--- src/rtl/sprite_bouncer.sv ---
// Per-frame bouncing sprite motion engine: detects frame_int edges and steps
// the overlay offsets by a runtime-configurable velocity, reflecting off the screen walls.
module sprite_bouncer #(
    parameter int SCREEN_W = 800,
    parameter int SCREEN_H = 480,
    parameter int SPRITE_W = 64,
    parameter int SPRITE_H = 64,
    parameter int INIT_X   = 123,
    parameter int INIT_Y   = 234,
    parameter int INIT_DX  = 1,
    parameter int INIT_DY  = 1
) (
    input  logic        clk,
    input  logic        reset,
    input  logic        frame_int,
    input  logic        enable,
    input  logic        cfg_we,
    input  logic [7:0]  cfg_dx,
    input  logic [7:0]  cfg_dy,
    output logic [15:0] offset_x,
    output logic [15:0] offset_y,
    output logic        update_done,
    output logic        bounce_x,
    output logic        bounce_y,
    output logic        overrun,
    output logic [15:0] frame_count
);

    localparam logic signed [16:0] MAX_X = 17'(SCREEN_W - SPRITE_W);
    localparam logic signed [16:0] MAX_Y = 17'(SCREEN_H - SPRITE_H);

    typedef enum logic [1:0] {
        IDLE,
        CALC_X,
        CALC_Y,
        COMMIT
    } state_t;

    typedef struct packed {
        logic signed [16:0] pos;
        logic signed [7:0]  vel;
        logic               hit;
    } refl_t;

    // One axis step: move, then mirror about whichever wall was reached or crossed.
    function automatic refl_t reflect(input logic signed [16:0] pos,
                                      input logic signed [7:0]  vel,
                                      input logic signed [16:0] max_pos);
        refl_t              r;
        logic signed [16:0] np;
        logic               wall;
        np    = pos + {{9{vel[7]}}, vel};
        r.pos = np;
        r.vel = vel;
        r.hit = 1'b0;
        wall  = 1'b0;
        if (np <= 17'sd0) begin
            r.pos = -np;
            wall  = 1'b1;
        end else if (np >= max_pos) begin
            r.pos = (max_pos + max_pos) - np;
            wall  = 1'b1;
        end
        if (wall && (vel != 8'sd0)) begin
            r.vel = -vel;
            r.hit = 1'b1;
        end
        return r;
    endfunction

    function automatic logic [7:0] clamp_vel(input logic [7:0] v);
        return (v == 8'h80) ? 8'h81 : v;
    endfunction

    state_t             state_q, state_d;
    logic               frame_int_q, frame_int_d;
    logic [15:0]        frame_count_q, frame_count_d;
    logic               pend_valid_q, pend_valid_d;
    logic [7:0]         pend_dx_q, pend_dx_d;
    logic [7:0]         pend_dy_q, pend_dy_d;
    logic signed [7:0]  dx_q, dx_d;
    logic signed [7:0]  dy_q, dy_d;
    logic signed [16:0] wx_q, wx_d;
    logic signed [16:0] wy_q, wy_d;
    logic signed [7:0]  wdx_q, wdx_d;
    logic signed [7:0]  wdy_q, wdy_d;
    logic               bx_q, bx_d;
    logic [15:0]        offset_x_q, offset_x_d;
    logic [15:0]        offset_y_q, offset_y_d;
    logic               update_done_q, update_done_d;
    logic               bounce_x_q, bounce_x_d;
    logic               bounce_y_q, bounce_y_d;

    logic               frame_edge;
    logic [7:0]         cfg_dx_c, cfg_dy_c;
    logic signed [7:0]  vel_dx, vel_dy;
    refl_t              rx, ry;

    assign frame_edge = frame_int & ~frame_int_q;
    assign cfg_dx_c   = clamp_vel(cfg_dx);
    assign cfg_dy_c   = clamp_vel(cfg_dy);

    always_comb begin
        state_d       = state_q;
        frame_int_d   = frame_int;
        frame_count_d = frame_count_q;
        pend_valid_d  = pend_valid_q;
        pend_dx_d     = pend_dx_q;
        pend_dy_d     = pend_dy_q;
        dx_d          = dx_q;
        dy_d          = dy_q;
        wx_d          = wx_q;
        wy_d          = wy_q;
        wdx_d         = wdx_q;
        wdy_d         = wdy_q;
        bx_d          = bx_q;
        offset_x_d    = offset_x_q;
        offset_y_d    = offset_y_q;
        update_done_d = 1'b0;
        bounce_x_d    = 1'b0;
        bounce_y_d    = 1'b0;

        // A same-cycle strobe wins over an older pending value, which wins over the current velocity.
        vel_dx = cfg_we ? cfg_dx_c : (pend_valid_q ? pend_dx_q : dx_q);
        vel_dy = cfg_we ? cfg_dy_c : (pend_valid_q ? pend_dy_q : dy_q);
        rx     = reflect(wx_q, wdx_q, MAX_X);
        ry     = reflect(wy_q, wdy_q, MAX_Y);

        if (frame_edge) begin
            frame_count_d = frame_count_q + 16'd1;
        end
        if (cfg_we) begin
            pend_dx_d    = cfg_dx_c;
            pend_dy_d    = cfg_dy_c;
            pend_valid_d = 1'b1;
        end

        unique case (state_q)
            IDLE: begin
                dx_d         = vel_dx;
                dy_d         = vel_dy;
                pend_valid_d = 1'b0;
                if (frame_edge && enable) begin
                    wx_d    = {offset_x_q[15], offset_x_q};
                    wy_d    = {offset_y_q[15], offset_y_q};
                    wdx_d   = vel_dx;
                    wdy_d   = vel_dy;
                    state_d = CALC_X;
                end
            end
            CALC_X: begin
                wx_d    = rx.pos;
                wdx_d   = rx.vel;
                bx_d    = rx.hit;
                state_d = CALC_Y;
            end
            CALC_Y: begin
                // Registering the commit here makes the offsets visible during COMMIT.
                wy_d          = ry.pos;
                wdy_d         = ry.vel;
                offset_x_d    = wx_q[15:0];
                offset_y_d    = ry.pos[15:0];
                dx_d          = wdx_q;
                dy_d          = ry.vel;
                update_done_d = 1'b1;
                bounce_x_d    = bx_q;
                bounce_y_d    = ry.hit;
                state_d       = COMMIT;
            end
            COMMIT: begin
                state_d = IDLE;
            end
            default: begin
                state_d = IDLE;
            end
        endcase
    end

    always_ff @(posedge clk) begin
        if (reset) begin
            state_q       <= IDLE;
            frame_int_q   <= 1'b0;
            frame_count_q <= '0;
            pend_valid_q  <= 1'b0;
            pend_dx_q     <= '0;
            pend_dy_q     <= '0;
            dx_q          <= 8'(INIT_DX);
            dy_q          <= 8'(INIT_DY);
            wx_q          <= '0;
            wy_q          <= '0;
            wdx_q         <= '0;
            wdy_q         <= '0;
            bx_q          <= 1'b0;
            offset_x_q    <= 16'(INIT_X);
            offset_y_q    <= 16'(INIT_Y);
            update_done_q <= 1'b0;
            bounce_x_q    <= 1'b0;
            bounce_y_q    <= 1'b0;
        end else begin
            state_q       <= state_d;
            frame_int_q   <= frame_int_d;
            frame_count_q <= frame_count_d;
            pend_valid_q  <= pend_valid_d;
            pend_dx_q     <= pend_dx_d;
            pend_dy_q     <= pend_dy_d;
            dx_q          <= dx_d;
            dy_q          <= dy_d;
            wx_q          <= wx_d;
            wy_q          <= wy_d;
            wdx_q         <= wdx_d;
            wdy_q         <= wdy_d;
            bx_q          <= bx_d;
            offset_x_q    <= offset_x_d;
            offset_y_q    <= offset_y_d;
            update_done_q <= update_done_d;
            bounce_x_q    <= bounce_x_d;
            bounce_y_q    <= bounce_y_d;
        end
    end

    assign offset_x    = offset_x_q;
    assign offset_y    = offset_y_q;
    assign update_done = update_done_q;
    assign bounce_x    = bounce_x_q;
    assign bounce_y    = bounce_y_q;
    assign frame_count = frame_count_q;
    assign overrun     = frame_edge && (state_q != IDLE);

endmodule

--- config.mk ---
export PLATFORM = ihp-sg13g2
export DESIGN_NAME = sprite_bouncer
export DESIGN_NICKNAME = d
export VERILOG_FILES = /design/src/rtl/sprite_bouncer.sv
export SDC_FILE = /design/constraint.sdc
export NUM_CORES = 1
export LEC_CHECK = 0
export BUFFER_PORTS_ARGS = -buffer_cell sg13g2_buf_2
export CORE_MARGIN = 24
export CORE_UTILIZATION = 40
export DETAILED_ROUTE_END_ITERATION = 10
export PLACE_DENSITY = 0.69
export SYNTH_ARGS = -nofsm -noshare
export SYNTH_HDL_FRONTEND = slang
export SYNTH_SLANG_ARGS = --single-unit
--- constraint.sdc ---
create_clock -name clk -period 2.7 [get_ports clk]
set_input_delay 0.135 -clock clk [delete_from_list [all_inputs] [get_ports clk]]
set_output_delay 0.135 -clock clk [all_outputs]
set_load 0.05 [all_outputs]
# Yosys cells after proc, flatten, opt, wreduce, memory -nomap -nowiden
# Cells that the tools add are included.
[classes]
add_sub_neg = 9
order_cmp = 4
eq_ne = 7
n_mux = 29
n_bitwise = 3
n_reduce_logical = 15
[ops]
columns = ["op", "count"]
rows = [
  ["$mux W17", 6],
  ["$pmux W17 S2", 2],
  ["$mux W8", 8],
  ["$pmux W8 S2", 4],
  ["$add A17 B17 Y17", 2],
  ["$le A17 B1 Y1 const B", 2],
  ["$neg A17 Y17", 2],
  ["$mux W9", 2],
  ["$ge A17 B10 Y1 const B", 1],
  ["$ge A17 B11 Y1 const B", 1],
  ["$sub A11 B17 Y17 const A", 1],
  ["$sub A12 B17 Y17 const A", 1],
  ["$add A16 B1 Y16 const B", 1],
  ["$eq A8 B8 Y1 const B", 2],
  ["$neg A8 Y8", 2],
  ["$reduce_bool A8 Y1", 2],
  ["$pmux W2 S4", 1],
  ["$reduce_bool A2 Y1", 3],
  ["$mux W1", 5],
  ["$eq A2 B2 Y1 const B", 2],
  ["$logic_and A1 B1 Y1", 4],
  ["$ne A2 B2 Y1 const B", 2],
  ["$reduce_and A2 Y1", 2],
  ["$reduce_or A2 Y1", 2],
  ["6 further kinds", 7],
]
[word_totals]
ff_bits = 138
input_bits = 21
wordCells = 85

# Logic depth before layout (Yosys ltp)
# Gate-level depths: netlist (run 1).
[logic_depth]
word_depth = 7
mapped_depth = 20
mapped_depth_nobuf = 13

# Worst setup path after synthesis (run 1)
# Ideal clock, no wire load.
[synth_path]
kind = "register -> register"
from = "register wy_q[0]"
to = "register offset_y_q[2] (netlist: offset_y[2])"
setup_ns = 0.128
t_arrival_ns = 2.306
required_ns = 2.572
path_slack_ns = 0.266
stages_incl_launch_ff = 20
path_buffers = 6
synth_period_minus_slack_ns = 2.434
cell_sequence = "dfrbpq_1 -> buf_8 -> a22oi_1 -> or3_1 -> buf_2 -> a22oi_1 -> buf_2 -> nand4_1 -> nand3_1 -> buf_4 -> a221oi_1 -> or4_1 -> or4_1 -> buf_4 -> nor3_2 -> buf_2 -> nand3b_1 -> nand3_1 -> mux2_1 -> o21ai_1"
[synth_via]
elab_chain_len = 4
[synth_rtl]
columns = ["item", "line", "source"]
rows = [
  ["from (decl)", "84", "logic signed [16:0] wy_q, wy_d;"],
  ["from (signal assigned)", "209", "wy_q <= wy_d;"],
  ["$add A17 B17 Y17 *", "52", "np = pos + {{9{vel[7]}}, vel};"],
  ["$sub A11 B17 Y17 / $ge A17 B10 Y1 (equally long branches)", "61, 60", ""],
  ["$mux W17", "60", "end else if (np >= max_pos) begin"],
  ["$mux W17 *", "57", "if (np <= 17'sd0) begin"],
  ["to (signal assigned)", "195", "offset_y_q <= 16'(INIT_Y);"],
  ["to (signal assigned)", "214", "offset_y_q <= offset_y_d;"],
  ["to (decl)", "89", "logic [15:0] offset_y_q, offset_y_d;"],
]
# Mark *: on every way between the ends. The rest lies on a longest branch, timed or not.
# A chain may end at the register's enable or synchronous reset.

# Worst setup path after layout (run 1)
[layout_path]
from = "register wx_q[0]"
to = "register wx_q[1]"
[layout_via]
elab_chain_len = 5
[layout_rtl]
columns = ["item", "line", "source"]
rows = [
  ["from (decl)", "83", "logic signed [16:0] wx_q, wx_d;"],
  ["from (signal assigned)", "208", "wx_q <= wx_d;"],
  ["$add A17 B17 Y17 *", "52", ""],
  ["$sub A12 B17 Y17 / $ge A17 B11 Y1 (equally long branches)", "61, 60", ""],
  ["$mux W17", "60", ""],
  ["$mux W17 *", "57", ""],
  ["$pmux W17 S2 *", "138", "unique case (state_q)"],
]
# Marked as above.

==> impl_metrics.tcl, run 1 <==
set metrics [dict create \
    slew_viol_final 0 \
    drcViolationCount 0 \
    register_area_sq_um 6760 \
    overflow 0 \
    worstPathMaxFanout 7 \
    vias_per_cell 6.08 \
    tap_cells 0 \
    die_h_um 263 \
    setup_viol 0 \
    via_count 10400 \
    drtPass1Iterations 5 \
    cap_violations 0 \
    reg2reg_slack_ns 0.15 \
    min_path_cells 2 \
    clock_path_buffers 3 \
    synth_warnings 1 \
    cts_root_buffer "buf_8" \
    area_delta_synth_final_pct 20.3 \
    drive_gt1_share_pct 8.74 \
    gp_congestion 0.487 \
    metal4_usage_pct 0.307 \
    fin_nets 1730 \
    total_power_mw 7.11 \
    metal3_length_um 16300 \
    dieArea_sq_um 69200 \
    required_ns 2.94 \
    worst_pin_slew_ns 0.469 \
    placed_area_sq_um 20200 \
    grt_max_degree 17 \
    path_clk_slew_ns 0.03 \
    r2r-start "wx_q[0]$_SDFFE_PP0P_" \
    drt_iter0_markers 632 \
    metal3_usage_pct 11.3 \
    place_hpwl_um 31400 \
    max_freq_ghz 0.392 \
    startpoint_type "register" \
    cts_inserted_buffers 49 \
    grt_busiest_layer "Metal2" \
    netlist_area_sq_um 18500 \
    synth_flop_cell "dfrbpq_1" \
    track_usage_pct 7.77 \
    endpoint_kind "register" \
    h-tree-depth 5 \
    grt_pass1_vias 10200 \
    syn_inst 1394 \
    start_util_pct 40.7 \
    p_leak_nw 1570 \
    fin_util_pct 48.9 \
    cts.sinks 138 \
    synth-seq-cells 138 \
    cp_data_arrival_time_ns 2.79 \
    io-pin-count 73 \
    clk_latency_ns 0.37 \
    antenna_found_initial 0 \
    peakVddDrop_uv 7100 \
    path_class "reg2reg" \
    syn_avg_cell_area_sq_um 13.3 \
    route.antenna.remaining_nets 0 \
    multi_input_area_sq_um 10500 \
    synth_area_leaders "dfrbpq_1, nand2_1, a21oi_1" \
    fin_crit_sh_pct 94.5 \
    skew_ns 0.00853 \
    hold_end "update_done$_SDFF_PP0_" \
    drv_fanout 1 \
    metal2_length_um 22300 \
    wl_metal4_um 2120 \
    routed_wl_um 40700 \
    synth.largest_area_cell "dfrbpq_1" \
    grt_pass1_wl_um 65100 \
    wire_per_inst_um 23.7 \
    portBuffers 72 \
    outcome "finished with violations" \
    diodes 0 \
    power_density_nw_per_um2 319 \
    hp-start "reset" \
    max_slew_margin_pct 81.3 \
    reg2reg_to "wx_q[1]$_SDFFE_PP0P_" \
    tritoncts "built" \
    rows 56 \
    hold_path.class "in2reg" \
    use_metal2_pct 20.5 \
    hold_violations 0 \
    synth.top_cell.area_share_pct 36.5 \
    fp.coreArea_sq_um 45500 \
    num-fill-cells 2697 \
    min_period_ns 2.55 \
    die_x_um 263 \
    synth-seq-area-share_pct 36.5 \
    whs_ns 0.0403 \
    violations "fanout limit" \
    postLayoutCellArea_sq_um 22300 \
    ys_types 33 \
    r2r_cells 16 \
]
[state kept, by name, summed over array words and instances, names as in the netlist, 2 cells and up]
signal       flops
wy_q            17
dx_q             8
pend_dy_q        8
pend_dx_q        8
frame_count     16
dy_q             8
wx_q            17
offset_x        16
offset_y        16
wdx_q            8
wdy_q            8
state_q          2
[critical path, cell delays in order, from the launching register on]
cell and delay [ns]:
dfrbpq_1 0.21, nand2_1 0.09, o21ai_1 0.17, buf_2 0.14, nand2_1 0.08, a221oi_1 0.17, buf_2 0.16, mux2_1 0.20
xnor2_1 0.15, nand2_1 0.05, and4_1 0.20, nand3_1 0.16, buf_1 0.16, a21oi_1 0.13, or3_1 0.11, nand4_1 0.11
a21oi_1 0.11
[routing by layer]
metal / vias up / share of wire [%]
Metal2: 4745 / 55
Metal4: 4 / 5.2
Metal1: 5348 / -
Metal3: 350 / 40
Metal5: - / 0.015
[how the worst max path moves through the flow]
stage | from | slack (ns) | end
after floorplan | wy_q[0]$_SDFFE_PP0P_ | 0.27 | offset_y[2]$_SDFFE_PP0P_
after global placement | wx_q[1]$_SDFFE_PP0P_ | 0.09 | wx_q[4]$_SDFFE_PP0P_
after detailed placement | wdy_q[2]$_SDFFE_PP0P_ | 0.03 | dy_q[6]$_SDFFE_PP0P_
after CTS | wdy_q[2]$_SDFFE_PP0P_ | 0.02 | dy_q[6]$_SDFFE_PP0P_
after global routing | wx_q[0]$_SDFFE_PP0P_ | -0.03 | wdx_q[5]$_SDFFE_PP0P_
final | wx_q[0]$_SDFFE_PP0P_ | 0.15 | wx_q[1]$_SDFFE_PP0P_
[cells by family (layout without fill, tap and decap cells)]
family                 count (synthesis)  after routing  share of synthesized area [%]
buffers and inverters                170            356                           7.05
flip-flops                           138            138                           36.5
AND/OR/NAND/NOR                      655            655                           30.3
multiplexers                          25             25                           2.45
AO/OA/AOI/OAI                        324            324                           17.3
XOR/XNOR                              81             81                           6.35
other                                  1            138                         0.0392
[cell usage after synthesis (10+ instances only)]
library cell and count:
a221oi_1 27, or3_1 14, xor2_1 33, nor4_1 16, nand3_1 50, nand4_1 17
or2_1 29, nor2b_1 23, dfrbpq_1 138, a21o_1 13, buf_1 101, nor3_1 39
and2_1 52, nand2_1 193, nand3b_1 12, mux2_1 25, nor2_1 148, buf_2 24
and3_1 10, o21ai_1 115, nand2b_1 34, inv_1 37, a21oi_1 136, xnor2_1 48
a22oi_1 32, or4_1 11
[cell type report]
class                   instances  area share [%]
clock buffers                  49            6.76
repair buffers                260            10.0
flip-flops and latches        138            30.4
multi-input cells            1085            47.2
clock inverters                10           0.244
inverters                      37           0.905
tie cells                     138            4.50
[report_power, final]
group          internal [mW]  total, mW  switching, mW
clock                   1.77       2.55          0.785
combinational          0.602       1.54          0.942
sequential              2.92       3.01         0.0902
total                   5.29       7.11           1.82
[layout by cell type, fill, tap and decap left out, types with 32 or more instances in the layout]
master	instances
xnor2_1	48
and2_1	52
inv_1	47
buf_1	157
buf_8	34
dfrbpq_1	136
nand2_1	193
a22oi_1	32
nand2b_1	34
a21oi_1	131
nor3_1	35
nand3_1	50
tiehi	138
xor2_1	33
nor2_1	147
o21ai_1	115
buf_2	81
[per-stage QoR]
stage	cells	TNS (ns)	setup WS, ns
after floorplan	1531	0	0.266
after global placement	1622	0	0.0944
after detailed placement	1622	0	0.0275
after CTS	1700	0	0.0190
after global routing	1717	-0.136	-0.0306
final	1717	0	0.149
[timing repair]
action / CTS / global route
setup buffers: 0 / 17
hold buffers: 19 / 0
setup endpoints to repair: 0 / 58
hold endpoints to repair: 18 / 0
resized for setup: 0 / 18
Note: power is estimated with default switching activity, not from simulation.
==> inputs of run 2 (changes only) <==
--- a/config.mk
+++ b/config.mk
@@ -5,11 +5,12 @@
 export SDC_FILE = /design/constraint.sdc
 export NUM_CORES = 1
 export LEC_CHECK = 0
-export BUFFER_PORTS_ARGS = -buffer_cell sg13g2_buf_2
+export BUFFER_PORTS_ARGS = -buffer_cell sg13g2_buf_4
 export CORE_MARGIN = 24
 export CORE_UTILIZATION = 40
 export DETAILED_ROUTE_END_ITERATION = 10
 export PLACE_DENSITY = 0.69
+export REMOVE_ABC_BUFFERS = 1
 export SYNTH_ARGS = -nofsm -noshare
 export SYNTH_HDL_FRONTEND = slang
 export SYNTH_SLANG_ARGS = --single-unit
==> run 2 against run 1 <==
The run still ends with fanout limit unresolved. Routed wire length grew 0.40%. Utilization grew 1.1 points. Power about the same. Register-to-register slack worse by 0.02 ns. Cell area is 2.2% higher. Clock power about the same. Worst setup slack lost 0.017 ns. Maximum frequency fell by 0.66%. Die area stayed put. Critical path type unchanged.
==> impl_metrics.tcl, run 2 (synthesis results as in run 1) <==
set metrics [dict create \
    fp.coreArea_sq_um 45500 \
    gp_congestion 0.517 \
    drv_fanout 1 \
    cts_inserted_buffers 49 \
    cts.sinks 138 \
    outcome "finished with violations" \
    peakVddDrop_uv 5640 \
    routed_wl_um 40900 \
    worstPathMaxFanout 8 \
    mostFrequentLayoutCell "nand2_1" \
    cap_violations 0 \
    dieArea_sq_um 69200 \
    die_x_um 263 \
    vias_per_cell 5.97 \
    hold_violations 0 \
    min_period_ns 2.57 \
    endpoint_kind "register" \
    portBuffers 72 \
    drive_gt1_share_pct 8.56 \
    diodes 0 \
    layout.cells.non_filler 1728 \
    max_freq_ghz 0.389 \
    cp_data_arrival_time_ns 2.81 \
    clock_path_buffers 3 \
    tap_cells 0 \
    final_cell_mix "nand2_1, buf_1, nor2_1" \
    start_util_pct 40.7 \
    cts_root_buffer "buf_8" \
    track_usage_pct 7.70 \
    clk_latency_ns 0.37 \
    drt_iter0_markers 610 \
    route.antenna.remaining_nets 0 \
    hold_path.class "in2reg" \
    fin_nets 1741 \
    place_hpwl_um 31900 \
    whs_ns 0.00438 \
    power_density_nw_per_um2 312 \
    grt_max_degree 17 \
    dp_cells 1625 \
    max_slew_margin_pct 81.7 \
    startpoint_type "register" \
    reg2reg_slack_ns 0.13 \
    tritoncts "built" \
    io-pin-count 73 \
    area_delta_synth_final_pct 22.9 \
    reg_top3 "wx_q: 17 flops, wy_q: 17 flops" \
    fin_crit_sh_pct 95.1 \
    path_class "reg2reg" \
    via_count 10300 \
    p_leak_nw 1540 \
    rows 56 \
    wire_per_inst_um 23.7 \
    setup_viol 0 \
    die_h_um 263 \
    r2r_cells 15 \
    worst_pin_slew_ns 0.459 \
    required_ns 2.94 \
    drcViolationCount 0 \
    drtPass1Iterations 5 \
    antenna_found_initial 0 \
    path_clk_slew_ns 0.03 \
    grt_pass1_vias 10100 \
    min_path_cells 3 \
    slew_viol_final 0 \
    skew_ns 0.00644 \
    h-tree-depth 5 \
    overflow 0 \
    grt_pass1_wl_um 64300 \
    violations "fanout limit" \
]
[run 2: changes by cell type in the layout (fill, tap and decap cells not counted), sizes merged]
| cell | before | now |
|---|---|---|
| buf | 290 | 298 |
| dlygate4sd3 | 19 | 22 |
[run 2: worst max-delay path, cell delays in order (launching register included)]
cell and delay [ns]:
dfrbpq_1 0.23, a221oi_1 0.25, buf_1 0.13, a22oi_1 0.10
nand4_1 0.09, nand3_1 0.22, xnor2_1 0.19, or4_1 0.26
or4_1 0.23, nor3_2 0.17, buf_8 0.14, buf_1 0.10
or4_1 0.10, nand3_1 0.10, nand2b_1 0.06, a21oi_1 0.06
[run 2: worst paths after layout]
path	startpoint	endpoint
setup / recovery	wdy_q[2]$_SDFFE_PP0P_	dy_q[4]$_SDFFE_PP0P_
hold / removal	cfg_we	pend_dx_q[2]$_SDFFE_PP0P_
setup reg to reg	wdy_q[2]$_SDFFE_PP0P_	dy_q[4]$_SDFFE_PP0P_
hold reg to reg	pend_dy_q[7]$_SDFFE_PP0P_	pend_dy_q[7]$_SDFFE_PP0P_
[run 2: report_power, final]
group	switching, mW	internal [mW]
Sequential	0.0982	2.93
Clock	0.761	1.77
Combinational	0.927	0.626
[run 2: per-stage QoR]
step           setup WS (ns)  TNS [ns]  utilization [%]  instance area, sq um  power [mW]
4_1_cts               0.0288         0             49.5                 22500        7.09
2_1_floorplan         -0.158    -0.440                -                 18400        4.04
3_5_place_dp          0.0480         0             45.2                 20600        4.52
5_1_grt              -0.0688    -0.321             50.0                 22800        7.42
3_3_place_gp           0.109         0             45.2                 20600        4.49
6_report               0.132         0             50.0                 22800        7.11
[run 2: area by class of cell]
type                       instances  area, sq um
sequential                       138         6770
inverter                          37          201
timing repair buffer             271         2730
clock inverter                    10         54.4
multi-input combinational       1085        10500
fill                            2736        22800
clock buffer                      49         1500
tie                              138         1000
[run 2: repair_timing]
action	CTS	global route
setup buffers	0	22
endpoints found under the hold margin	18	0
setup endpoints to repair	0	53
hold buffers	22	0
resized for setup	0	18
[run 2: metal layers]
metal / track usage, % / up-vias / wire [um]
Metal5: 0 / - / 15
Metal4: 0.106 / 4 / 1800
Metal1: - / 5374 / -
Metal3: 12.3 / 290 / 17700
Metal2: 19.1 / 4653 / 21400
